[src/rtl/dcm_reset_seq_if.sv]
// Bus-side signal bundle for the DCM reset/lock sequencer: software request
// and raw LOCKED inputs in, DCM reset drive and status out.
interface dcm_reset_seq_if #(
    parameter int NUM_DCM = 2
);
    // No valid/ready pair: sw_reset_req is a level whose rising edge restarts the
    // sequence, dcm_locked is raw and asynchronous, and every status output is a
    // registered level that may be sampled at any time.
    logic               sw_reset_req;
    logic [NUM_DCM-1:0] dcm_locked;
    logic [NUM_DCM-1:0] dcm_rst;
    logic               clk_ok;
    logic               lock_fail;
    logic [1:0]         seq_state;
    logic [3:0]         retry_count;
    logic [7:0]         lost_lock_cnt;

    modport master (
        input  sw_reset_req, dcm_locked,
        output dcm_rst, clk_ok, lock_fail, seq_state, retry_count, lost_lock_cnt
    );

    modport slave (
        output sw_reset_req, dcm_locked,
        input  dcm_rst, clk_ok, lock_fail, seq_state, retry_count, lost_lock_cnt
    );
endinterface

[src/rtl/dcm_reset_seq.sv]
// Reset/lock sequencer for Spartan-6 DCM_SP instances: holds them in reset,
// releases together or in cascade, retries on timeout, restarts on lock loss.
module dcm_reset_seq #(
    parameter int NUM_DCM      = 2,
    parameter int RST_CYCLES   = 30,
    parameter int LOCK_TIMEOUT = 4096,
    parameter int MAX_RETRY    = 3,
    parameter int CASCADE      = 1,
    parameter int CNT_W        = 16
) (
    input  logic            xclk,
    input  logic            cpld_reset,
    dcm_reset_seq_if.master bus
);
    localparam int STG_W = (NUM_DCM > 1) ? $clog2(NUM_DCM) : 1;

    typedef enum logic [1:0] {
        HOLD = 2'd0,
        WAIT = 2'd1,
        RUN  = 2'd2,
        FAIL = 2'd3
    } state_t;

    state_t             state, state_nx;
    logic [CNT_W-1:0]   cnt, cnt_nx;
    logic [STG_W-1:0]   stage, stage_nx;
    logic [3:0]         retry, retry_nx;
    logic [7:0]         lost, lost_nx;
    logic [NUM_DCM-1:0] lock_m, lock_s;
    logic               h1, h2, sw_pulse;
    logic [NUM_DCM-1:0] rst_q, rst_nx;
    logic               ok_q, fail_q;
    logic               all_locked, stage_locked, last_stage, timeout;

    // LOCKED is asynchronous to xclk; the request level is edge-detected after two flops.
    always_ff @(posedge xclk or negedge cpld_reset) begin
        if (!cpld_reset) begin
            lock_m <= '0;
            lock_s <= '0;
            h1     <= 1'b0;
            h2     <= 1'b0;
        end else begin
            lock_m <= bus.dcm_locked;
            lock_s <= lock_m;
            h1     <= bus.sw_reset_req;
            h2     <= h1;
        end
    end

    assign sw_pulse     = h1 & ~h2;
    assign all_locked   = &lock_s;
    assign stage_locked = lock_s[stage];
    assign last_stage   = (stage == STG_W'(NUM_DCM - 1));
    assign timeout      = (cnt == CNT_W'(LOCK_TIMEOUT - 1));

    always_comb begin
        state_nx = state;
        cnt_nx   = cnt;
        stage_nx = stage;
        retry_nx = retry;
        lost_nx  = lost;
        if (sw_pulse) begin
            state_nx = HOLD;
            cnt_nx   = '0;
            stage_nx = '0;
            retry_nx = '0;
        end else begin
            case (state)
                HOLD: begin
                    if (cnt == CNT_W'(RST_CYCLES - 1)) begin
                        state_nx = WAIT;
                        cnt_nx   = '0;
                        stage_nx = '0;
                    end else begin
                        cnt_nx = cnt + 1'b1;
                    end
                end
                WAIT: begin
                    // A lock arriving together with the timeout counts as an advance.
                    if (CASCADE == 0 && all_locked) begin
                        state_nx = RUN;
                        cnt_nx   = '0;
                    end else if (CASCADE != 0 && stage_locked) begin
                        cnt_nx = '0;
                        if (last_stage) state_nx = RUN;
                        else            stage_nx = stage + 1'b1;
                    end else if (timeout) begin
                        cnt_nx = '0;
                        if (retry < 4'(MAX_RETRY)) begin
                            retry_nx = retry + 1'b1;
                            state_nx = HOLD;
                        end else begin
                            state_nx = FAIL;
                        end
                    end else begin
                        cnt_nx = cnt + 1'b1;
                    end
                end
                RUN: begin
                    if (!all_locked) begin
                        state_nx = HOLD;
                        cnt_nx   = '0;
                        stage_nx = '0;
                        retry_nx = '0;
                        if (lost != 8'hFF) lost_nx = lost + 1'b1;
                    end
                end
                default: state_nx = FAIL;
            endcase
        end
    end

    // Outputs are decoded from the next state so they update on the same edge as the FSM.
    always_comb begin
        rst_nx = '1;
        case (state_nx)
            WAIT: begin
                if (CASCADE == 0) begin
                    rst_nx = '0;
                end else begin
                    for (int i = 0; i < NUM_DCM; i++) rst_nx[i] = (i > int'(stage_nx));
                end
            end
            RUN:     rst_nx = '0;
            default: rst_nx = '1;
        endcase
    end

    always_ff @(posedge xclk or negedge cpld_reset) begin
        if (!cpld_reset) begin
            state  <= HOLD;
            cnt    <= '0;
            stage  <= '0;
            retry  <= '0;
            lost   <= '0;
            rst_q  <= '1;
            ok_q   <= 1'b0;
            fail_q <= 1'b0;
        end else begin
            state  <= state_nx;
            cnt    <= cnt_nx;
            stage  <= stage_nx;
            retry  <= retry_nx;
            lost   <= lost_nx;
            rst_q  <= rst_nx;
            ok_q   <= (state_nx == RUN);
            fail_q <= (state_nx == FAIL);
        end
    end

    assign bus.dcm_rst       = rst_q;
    assign bus.clk_ok        = ok_q;
    assign bus.lock_fail     = fail_q;
    assign bus.seq_state     = state;
    assign bus.retry_count   = retry;
    assign bus.lost_lock_cnt = lost;
endmodule

[src/flat_wrapper.sv]
// flat-port wrapper written by rule: the top's interface ports become plain ports
module dcm_reset_seq_flat 
#(
    parameter int NUM_DCM      = 2,
    parameter int RST_CYCLES   = 30,
    parameter int LOCK_TIMEOUT = 4096,
    parameter int MAX_RETRY    = 3,
    parameter int CASCADE      = 1,
    parameter int CNT_W        = 16
)
  (xclk, cpld_reset, bus_sw_reset_req, bus_dcm_locked, bus_dcm_rst, bus_clk_ok, bus_lock_fail, bus_seq_state, bus_retry_count, bus_lost_lock_cnt);
  dcm_reset_seq_if #(.NUM_DCM(NUM_DCM)) bus_i ();
  input  logic xclk;
  input  logic cpld_reset;
  input wire logic [$bits(bus_i.sw_reset_req)-1:0] bus_sw_reset_req;
  input wire logic [$bits(bus_i.dcm_locked)-1:0] bus_dcm_locked;
  output wire logic [$bits(bus_i.dcm_rst)-1:0] bus_dcm_rst;
  output wire logic [$bits(bus_i.clk_ok)-1:0] bus_clk_ok;
  output wire logic [$bits(bus_i.lock_fail)-1:0] bus_lock_fail;
  output wire logic [$bits(bus_i.seq_state)-1:0] bus_seq_state;
  output wire logic [$bits(bus_i.retry_count)-1:0] bus_retry_count;
  output wire logic [$bits(bus_i.lost_lock_cnt)-1:0] bus_lost_lock_cnt;
  assign bus_i.sw_reset_req = bus_sw_reset_req;
  assign bus_i.dcm_locked = bus_dcm_locked;
  assign bus_dcm_rst = bus_i.dcm_rst;
  assign bus_clk_ok = bus_i.clk_ok;
  assign bus_lock_fail = bus_i.lock_fail;
  assign bus_seq_state = bus_i.seq_state;
  assign bus_retry_count = bus_i.retry_count;
  assign bus_lost_lock_cnt = bus_i.lost_lock_cnt;
  dcm_reset_seq #(.NUM_DCM(NUM_DCM), .RST_CYCLES(RST_CYCLES), .LOCK_TIMEOUT(LOCK_TIMEOUT), .MAX_RETRY(MAX_RETRY), .CASCADE(CASCADE), .CNT_W(CNT_W)) u_core (.xclk(xclk), .cpld_reset(cpld_reset), .bus(bus_i));
endmodule
[config.mk]
export PLATFORM = asap7
export DESIGN_NAME = dcm_reset_seq_flat
export DESIGN_NICKNAME = d
export VERILOG_FILES = /design/src/rtl/dcm_reset_seq_if.sv /design/src/rtl/dcm_reset_seq.sv /design/src/flat_wrapper.sv
export SDC_FILE = /design/constraint.sdc
export NUM_CORES = 1
export LEC_CHECK = 0
export BUFFER_PORTS_ARGS = -buffer_cell BUFx4_ASAP7_75t_R
export CAP_MARGIN = 20
export CORE_UTILIZATION = 35
export CORNER = BC
export CTS_CLUSTER_DIAMETER = 10
export DETAILED_ROUTE_END_ITERATION = 7
export SYNTH_ARGS = -nofsm -noshare
export SYNTH_HDL_FRONTEND = slang
export SYNTH_SLANG_ARGS = --single-unit
[constraint.sdc]
# times in ps, capacitances in fF
create_clock -name xclk -period 270 [get_ports xclk]
set_input_delay 13.5 -clock xclk [delete_from_list [all_inputs] [get_ports xclk]]
set_output_delay 13.5 -clock xclk [all_outputs]
set_load 2 [all_outputs]
==> flow_metrics.tcl, run 1 <==
set metrics [dict create \
    status "complete, no violations" \
    die_w_um 11.3 \
    skew_ps 4.14 \
    hp-class "in -> async" \
    crit_type "reg -> reg" \
    drt-vias-per-instance 5.57 \
    drt-total-wl_um 473 \
    dpl-instance-area_sq_um 35.8 \
    finalHoldViolCount 0 \
    fin_setup_tns_ps 0 \
    synth_top_cell_area_share_pct 51.5 \
    fillerInstances 431 \
    power_density_nw_per_um2 10500 \
    start_util_pct 35.6 \
    syn_area_per_cell_sq_um 0.155 \
    switching_share_pct 34.0 \
    portBuffers 22 \
    rows 34 \
    diodes 0 \
    final_cell_mix "DFFASRHQNx1, TIEHIx1, INVx1" \
    postLayoutCellArea_sq_um 37.5 \
    grt_pass1_wl_um 780 \
    clockBufferDepth 2 \
    area_growth_pct 24.2 \
    path_max_fanout 10 \
    postRouteAntennaNets 0 \
    die_area_sq_um 127 \
    worst_slew_pin_slew_ps 124 \
    period_needed_ps 245 \
    seqPwrFrac_pct 46.9 \
    fin_nets 279 \
    grt_max_degree 40 \
    synth_seq_area_share_pct 51.5 \
    intPower_w 0.000258 \
    setup_violations 0 \
    core_area_sq_um 84.8 \
    htreeDepth 2 \
    io_pins 23 \
    wl_per_cell_um 1.38 \
    clkSinkCount 41 \
    cp.required_ps 296 \
    synthesis.area_sq_um 30.2 \
    grtUsageTotal_pct 4.75 \
    yosysWarnings 1 \
    rsz0062_at_grt "false" \
    cts_tree "built" \
    drtIter0Drc 42 \
    gp_congestion 0.537 \
    synth-seq-cells 41 \
    grt_overflow 0 \
    cts-root-buf "BUFx2" \
    whs_ps 1.03 \
    async_flop_share_pct 100 \
    die_h_um 11.3 \
    power.total_w 0.000392 \
    slew_headroom_pct 61.3 \
    routed-via-count 1912 \
    fmax_mhz 4090 \
    final_util_pct 44.2 \
    p_switching_w 0.000133 \
    yosys_most_used_dff "DFFASRHQNx1" \
    endpoint_kind "flop" \
    vdd_drop_max_mv 3.08 \
    r2r_cells 6 \
    grt_pass1_vias 1721 \
    cts_buffers 5 \
    leakage_nw 18.1 \
    period_share_pct 90.6 \
    dr.pass1.iters 2 \
    syn_inst 194 \
    cts_setup_buffers 0 \
    pwr-share-clk_pct 31.3 \
    synth.distinct_cells 32 \
    p_comb_share_pct 21.8 \
    slew_viol_final 0 \
    drive_above_1_share_pct 33.8 \
    synth_top_area_cell "DFFASRHQNx1" \
    dp_hpwl_um 343 \
    clkTransAtPathRegs_ps 28 \
    clock_latency_ps 40 \
    drc_errors 0 \
    startpoint_type "flop" \
    cap_viol_max_count 0 \
    crit_arrival_ps 271 \
    synth_area_leaders "DFFASRHQNx1, XOR2x2, AND2x2, INVx1, NOR2x1" \
]
## worst max-delay path, cell delays in order, from the launching register on
cell and delay [ps]:
DFFASRHQNx1 58, OAI21x1 14, OA211x2 36, OR3x1 43
OR5x1 39, XOR2x2 25, AND2x2 14
## power groups by stage
stage	registers (W)	clock network [W]	logic [W]
after floorplan	0.000186	0	0.0000672
after global placement	0.000188	0	0.0000817
after detailed placement	0.000188	0	0.0000816
after CTS	0.000183	0.000125	0.0000862
after global routing	0.000185	0.000130	0.0000899
final	0.000184	0.000123	0.0000855
## cell usage after synthesis, drive strengths merged, types with 2 or more instances
cell,number
AO21,6
OAI21,9
OA21,4
OR2,3
BUF,4
AOI21,2
OR4,10
OR5,2
OR3,11
XOR2,9
INV,28
XNOR2,4
AND4,6
AND2,16
NOR2,13
AND3,9
OA211,2
NAND2,8
DFFASRHQN,41
## path summary, 6_finish.rpt
| check | from | slack, ps | endpoint |
|---|---|---|---|
| max | u_core.bus.seq_state[0] | 25 | u_core.cnt[15] |
| max in group asynchronous | cpld_reset | 195 | u_core.bus.lost_lock_cnt[7] |
| min | cpld_reset | 1 | u_core.bus.dcm_rst[1] |
| max reg2reg | u_core.bus.seq_state[0] | 25 | u_core.cnt[15] |
| min in group xclk | bus_sw_reset_req | 11 | u_core.h1 |
| min reg2reg | u_core.lock_m[0] | 31 | u_core.lock_s[0] |
## per-stage QoR
stage / std cells / setup slack (ps)
after floorplan: 234 / 26.0
after global placement: 322 / 33.7
after detailed placement: 322 / 29.9
after CTS: 343 / 25.5
after global routing: 343 / 20.1
final: 343 / 25.5
## layout make-up
type                       instances  area, sq um  area share [%]
clock buffer                       7        0.612            1.63
clock inverter                     1       0.0729           0.195
inverter                          28         1.24            3.31
multi-input combinational        120         12.8            34.3
sequential                        41         15.5            41.5
tap                               68         1.98            5.29
tie                               41         1.79            4.79
timing repair buffer              37         3.37            8.99
## cell families after synthesis
logic type      count (synthesis)  synth area share, %
compound gates                 27                 10.6
xor+xnor                       13                 6.91
buf+inv                        32                 5.71
flops                          41                 51.5
other cells                     1                0.145
simple gates                   80                 25.1
## state kept, by name, summed over array words and instances, names as in the netlist
| name | flops |
|---|---|
| u_core.bus.clk_ok | 1 |
| u_core.bus.dcm_rst | 2 |
| u_core.bus.lock_fail | 1 |
| u_core.bus.lost_lock_cnt | 8 |
| u_core.bus.retry_count | 4 |
| u_core.bus.seq_state | 2 |
| u_core.cnt | 16 |
| u_core.h1 | 1 |
| u_core.h2 | 1 |
| u_core.last_stage | 1 |
| u_core.lock_m | 2 |
| u_core.lock_s | 2 |
## per-layer routing
metal / vias to the layer above / GRT usage [%] / wire [um]
M5: 0 / 1.21 / 11
M4: 16 / 1.68 / 32
M6: 0 / 0 / 0
M2: 1060 / 11.2 / 193
M3: 76 / 9.14 / 236
M7: - / 0 / 0
M1: 760 / - / -
## repair_timing
| action | 4_1_cts | 5_1_grt |
|---|---|---|
| endpoints found under the hold margin | 44 | 0 |
| resized for setup | 0 | 0 |
| hold buffers | 13 | 0 |
(Power assumes the default switching activity.)
==> run 2: changes to the inputs <==
Settings changed: HOLD_SLACK_MARGIN from default to 15.0, PLACE_DENSITY from default to 0.61.
==> flow_metrics.tcl, run 2 (synthesized netlist as in run 1, its figures left out) <==
set metrics [dict create \
    status "complete, no violations" \
    cp.required_ps 298 \
    leakage_nw 18.2 \
    fmax_mhz 4120 \
    drtIter0Drc 37 \
    pwr-share-clk_pct 31.8 \
    clock_latency_ps 40 \
    dp_hpwl_um 336 \
    cts-root-buf "BUFx2" \
    io_pins 23 \
    seq_area_sq_um 15.5 \
    fillerInstances 459 \
    p_comb_share_pct 21.7 \
    period_share_pct 90.0 \
    cap_viol_max_count 0 \
    wl_per_cell_um 1.35 \
    die_h_um 11.3 \
    portBuffers 22 \
    start_util_pct 35.6 \
    cts_tree "built" \
    fin_nets 280 \
    cts_resized 0 \
    period_needed_ps 243 \
    final_cell_mix "DFFASRHQNx1, TIEHIx1, INVx1" \
    worst_slew_pin_slew_ps 136 \
    setup_violations 0 \
    rsz0062_at_grt "false" \
    area_growth_pct 24.4 \
    drt-vias-per-instance 5.52 \
    endpoint_kind "flop" \
    die_w_um 11.3 \
    critPathMaxStageDelay_ps 58 \
    gp_congestion 0.535 \
    cts_buffers 5 \
    intPower_w 0.000262 \
    skew_ps 3.77 \
    switching_share_pct 33.5 \
    final_util_pct 44.3 \
    crit_arrival_ps 271 \
    slew_headroom_pct 57.4 \
    top_register "u_core.cnt" \
    htreeDepth 2 \
    core_area_sq_um 84.8 \
    vdd_drop_max_mv 2.46 \
    crit_type "reg -> reg" \
    dr.pass1.iters 3 \
    drc_errors 0 \
    p_switching_w 0.000132 \
    crit_family "simple AND/OR/NAND/NOR gates" \
    power.total_w 0.000395 \
    cts_setup_buffers 0 \
    routed-via-count 1894 \
    grtUsageTotal_pct 4.78 \
    drive_above_1_share_pct 33.8 \
    seqPwrFrac_pct 46.4 \
    clockBufferDepth 2 \
    grt_max_degree 42 \
    grt_overflow 0 \
    fin_setup_tns_ps 0 \
    path_cells "OAI21x1 -> OA211x2 -> OR3x1 -> OR5x1 -> XOR2x2 -> AND2x2" \
    drt-total-wl_um 462 \
    diodes 0 \
    stdcell_count 343 \
    die_area_sq_um 127 \
    grt_pass1_wl_um 777 \
    slew_viol_final 0 \
    postRouteAntennaNets 0 \
    cp_slowest_cell "DFFASRHQNx1" \
    rows 34 \
    largest_register_ffs 16 \
    dp.cells 322 \
    hold_buffers 14 \
    grt_pass1_vias 1752 \
    clkSinkCount 41 \
    crit_buf_inv 0 \
    finalHoldViolCount 0 \
    power_density_nw_per_um2 10500 \
    startpoint_type "flop" \
    multi_input_area_sq_um 12.8 \
    clkTransAtPathRegs_ps 27 \
    hp-class "in -> reg" \
    path_max_fanout 10 \
]
run 2: power groups by stage:
stage	Combinational (W)	Sequential, W	Clock (W)
final	0.0000858	0.000183	0.000126
after global routing	0.0000909	0.000184	0.000134
after global placement	0.0000817	0.000188	0
after floorplan	0.0000672	0.000186	0
after detailed placement	0.0000814	0.000188	0
after CTS	0.0000863	0.000183	0.000128
run 2: path summary, 6_finish.rpt:
path	startpoint	slack, ps	end	cells after the start
max in group asynchronous	cpld_reset	193	u_core.bus.dcm_rst[1]	3
min in group asynchronous	cpld_reset	23	u_core.lock_m[0]	3
hold reg to reg	u_core.lock_m[0]	31	u_core.lock_s[0]	1
hold / removal	bus_sw_reset_req	23	u_core.h1	5
setup / recovery	u_core.bus.seq_state[0]	27	u_core.cnt[15]	6
setup reg to reg	u_core.bus.seq_state[0]	27	u_core.cnt[15]	6
run 2: per-layer routing:
layer	vias up	track usage, %	routed length, um
M7	-	0	0
M6	0	0	0
M2	1054	11.2	196
M3	62	9.00	223
M5	0	1.51	13
M1	761	-	-
M4	17	1.81	29
run 2: final cells by class:
type,count,share of cell area (%)
clock inverter,1,0.194
tap,68,5.29
tie,41,4.78
inverter,28,3.30
clock buffer,6,1.59
multi-input combinational,120,34.2
sequential,41,41.4
timing repair buffer,38,9.17
run 2: worst min-delay path: stages:
cell	delay, ps
BUFx2	10
BUFx2	12
BUFx2	12
BUFx4	17
BUFx2	13
run 2: per-stage QoR:
stage | cell area, sq um | hold WS, ps | worst slack [ps]
after floorplan | 31.9 | -12.3 | 26.0
after global placement | 35.8 | 19.8 | 33.6
after detailed placement | 35.8 | 19.8 | 30.9
after CTS | 37.5 | 21.2 | 26.3
after global routing | 37.5 | 19.4 | 17.7
final | 37.5 | 22.7 | 27.0
==> run 3: changes to the inputs <==
Settings changed: MAX_ROUTING_LAYER from default to M5, SLEW_MARGIN from default to 15.
==> flow_metrics.tcl, run 3 (synthesized netlist as in run 1, its figures left out) <==
set metrics [dict create \
    grtUsageTotal_pct 6.33 \
    cap_viol_max_count 0 \
    regToRegStartpoint "u_core.bus.seq_state[0]" \
    skew_ps 4.06 \
    period_share_pct 89.9 \
    wl_per_cell_um 1.36 \
    die_area_sq_um 127 \
    core_area_sq_um 84.8 \
    drc_errors 0 \
    ff2ff_setup_slack_ps 27 \
    fin_setup_tns_ps 0 \
    path_max_fanout 10 \
    clock_latency_ps 41 \
    fmax_mhz 4120 \
    clkTransAtPathRegs_ps 28 \
    die_w_um 11.3 \
    gp_congestion 0.570 \
    status "complete, no violations" \
    whs_endpoint "u_core.h1" \
    hold_buffers 14 \
    p_switching_w 0.000134 \
    worst_slew_pin_slew_ps 137 \
    start_util_pct 35.6 \
    finalHoldViolCount 0 \
    p_comb_share_pct 22.0 \
    cts_tree "built" \
    rows 34 \
    wl_m2_um 188 \
    clockBufferDepth 2 \
    grt_overflow 0 \
    hold_depth 5 \
    leakage_nw 18.1 \
    period_needed_ps 243 \
    cts_resized 0 \
    io_pins 23 \
    cts-root-buf "BUFx2" \
    grt_max_degree 42 \
    power_density_nw_per_um2 10500 \
    m4_length_um 34 \
    rsz0062_at_grt "false" \
    crit_arrival_ps 271 \
    drt-total-wl_um 469 \
    slew_headroom_pct 57.1 \
    endpoint_kind "flop" \
    cts_buffers 5 \
    fin_nets 280 \
    die_h_um 11.3 \
    cp.required_ps 298 \
    routed-wl-m3_um 231 \
    routed-via-count 1901 \
    hp-class "in -> reg" \
    setup_violations 0 \
    area_growth_pct 24.5 \
    clkSinkCount 41 \
    dp_hpwl_um 340 \
    regToRegEndpoint "u_core.cnt[15]" \
    diodes 0 \
    crit_type "reg -> reg" \
    dpl-instance-area_sq_um 35.8 \
    portBuffers 22 \
    postLayoutCellArea_sq_um 37.5 \
    final_util_pct 44.3 \
    drt-vias-per-instance 5.53 \
    drtIter0Drc 56 \
    largest_register_ffs 16 \
    switching_share_pct 34.2 \
    pwr-share-clk_pct 31.4 \
    r2r_cells 6 \
    cts_setup_buffers 0 \
    grt_pass1_vias 1783 \
    drive_above_1_share_pct 34.1 \
    dr.pass1.iters 2 \
    grt_pass1_wl_um 794 \
    slew_viol_final 0 \
    vdd_drop_max_mv 2.36 \
    top_register "u_core.cnt" \
    seqPwrFrac_pct 46.7 \
    intPower_w 0.000259 \
    htreeDepth 2 \
    hp-start "bus_sw_reset_req" \
    final_cell_mix "DFFASRHQNx1, TIEHIx1, INVx1" \
    postRouteAntennaNets 0 \
    startpoint_type "flop" \
]
## run 3: changes by cell type in the layout (fill, tap and decap cells not counted), sizes merged
cell  before  now
BUF       44   45
## run 3: final cells by class
| cell class | count | area, sq um |
|---|---|---|
| clock buffers | 7 | 0.612 |
| clock inverters | 1 | 0.0729 |
| fillers | 437 | 47.2 |
| inverters | 28 | 1.24 |
| multi-input cells | 120 | 12.8 |
| flip-flops and latches | 41 | 15.5 |
| well taps | 68 | 1.98 |
| tie cells | 41 | 1.79 |
| repair buffers | 38 | 3.44 |
## run 3: how the worst max path moves through the flow
stage | start | to | slack [ps] | cells past startpoint
2_1_floorplan | u_core.bus.seq_state[0] | u_core.cnt[15] | 26 | 8
3_3_place_gp | u_core.bus.seq_state[0] | u_core.cnt[15] | 33 | 6
3_5_place_dp | u_core.bus.seq_state[0] | u_core.cnt[15] | 30 | 6
4_1_cts | u_core.bus.seq_state[0] | u_core.cnt[15] | 26 | 6
5_1_grt | u_core.bus.seq_state[0] | u_core.cnt[15] | 19 | 6
6_report | u_core.bus.seq_state[0] | u_core.cnt[15] | 27 | 6
## run 3: worst max-delay path: stages, from the launching register on
cell and delay, ps:
DFFASRHQNx1 58, OAI21x1 14, OA211x2 36, OR3x1 43
OR5x1 39, XOR2x2 25, AND2x2 14
## run 3: metal layers
metal / part of all wire (%) / vias to the layer above / global-route usage (%)
M1: - / 762 / -
M2: 40 / 1050 / 11.1
M3: 49 / 70 / 9.42
M4: 7.2 / 19 / 1.49
M5: 3.0 / 0 / 1.81
M6: 0 / 0 / -
M7: 0 / - / -
## run 3: power by group through the flow
stage | clock network, W | logic [W] | registers, W
floorplan | 0 | 0.0000672 | 0.000186
global placement | 0 | 0.0000817 | 0.000188
detailed placement | 0 | 0.0000815 | 0.000188
CTS | 0.000126 | 0.0000864 | 0.000183
global route | 0.000131 | 0.0000909 | 0.000185
finish | 0.000123 | 0.0000863 | 0.000183
## run 3: per-stage QoR
step	hold slack [ps]	total power [W]	instances	setup WS, ps
floorplan	-12.3	0.000254	234	26.0
global placement	19.8	0.000270	322	33.5
detailed placement	19.8	0.000270	322	30.3
CTS	21.1	0.000396	344	26.1
global route	19.9	0.000407	344	19.4
finish	21.8	0.000393	344	27.2
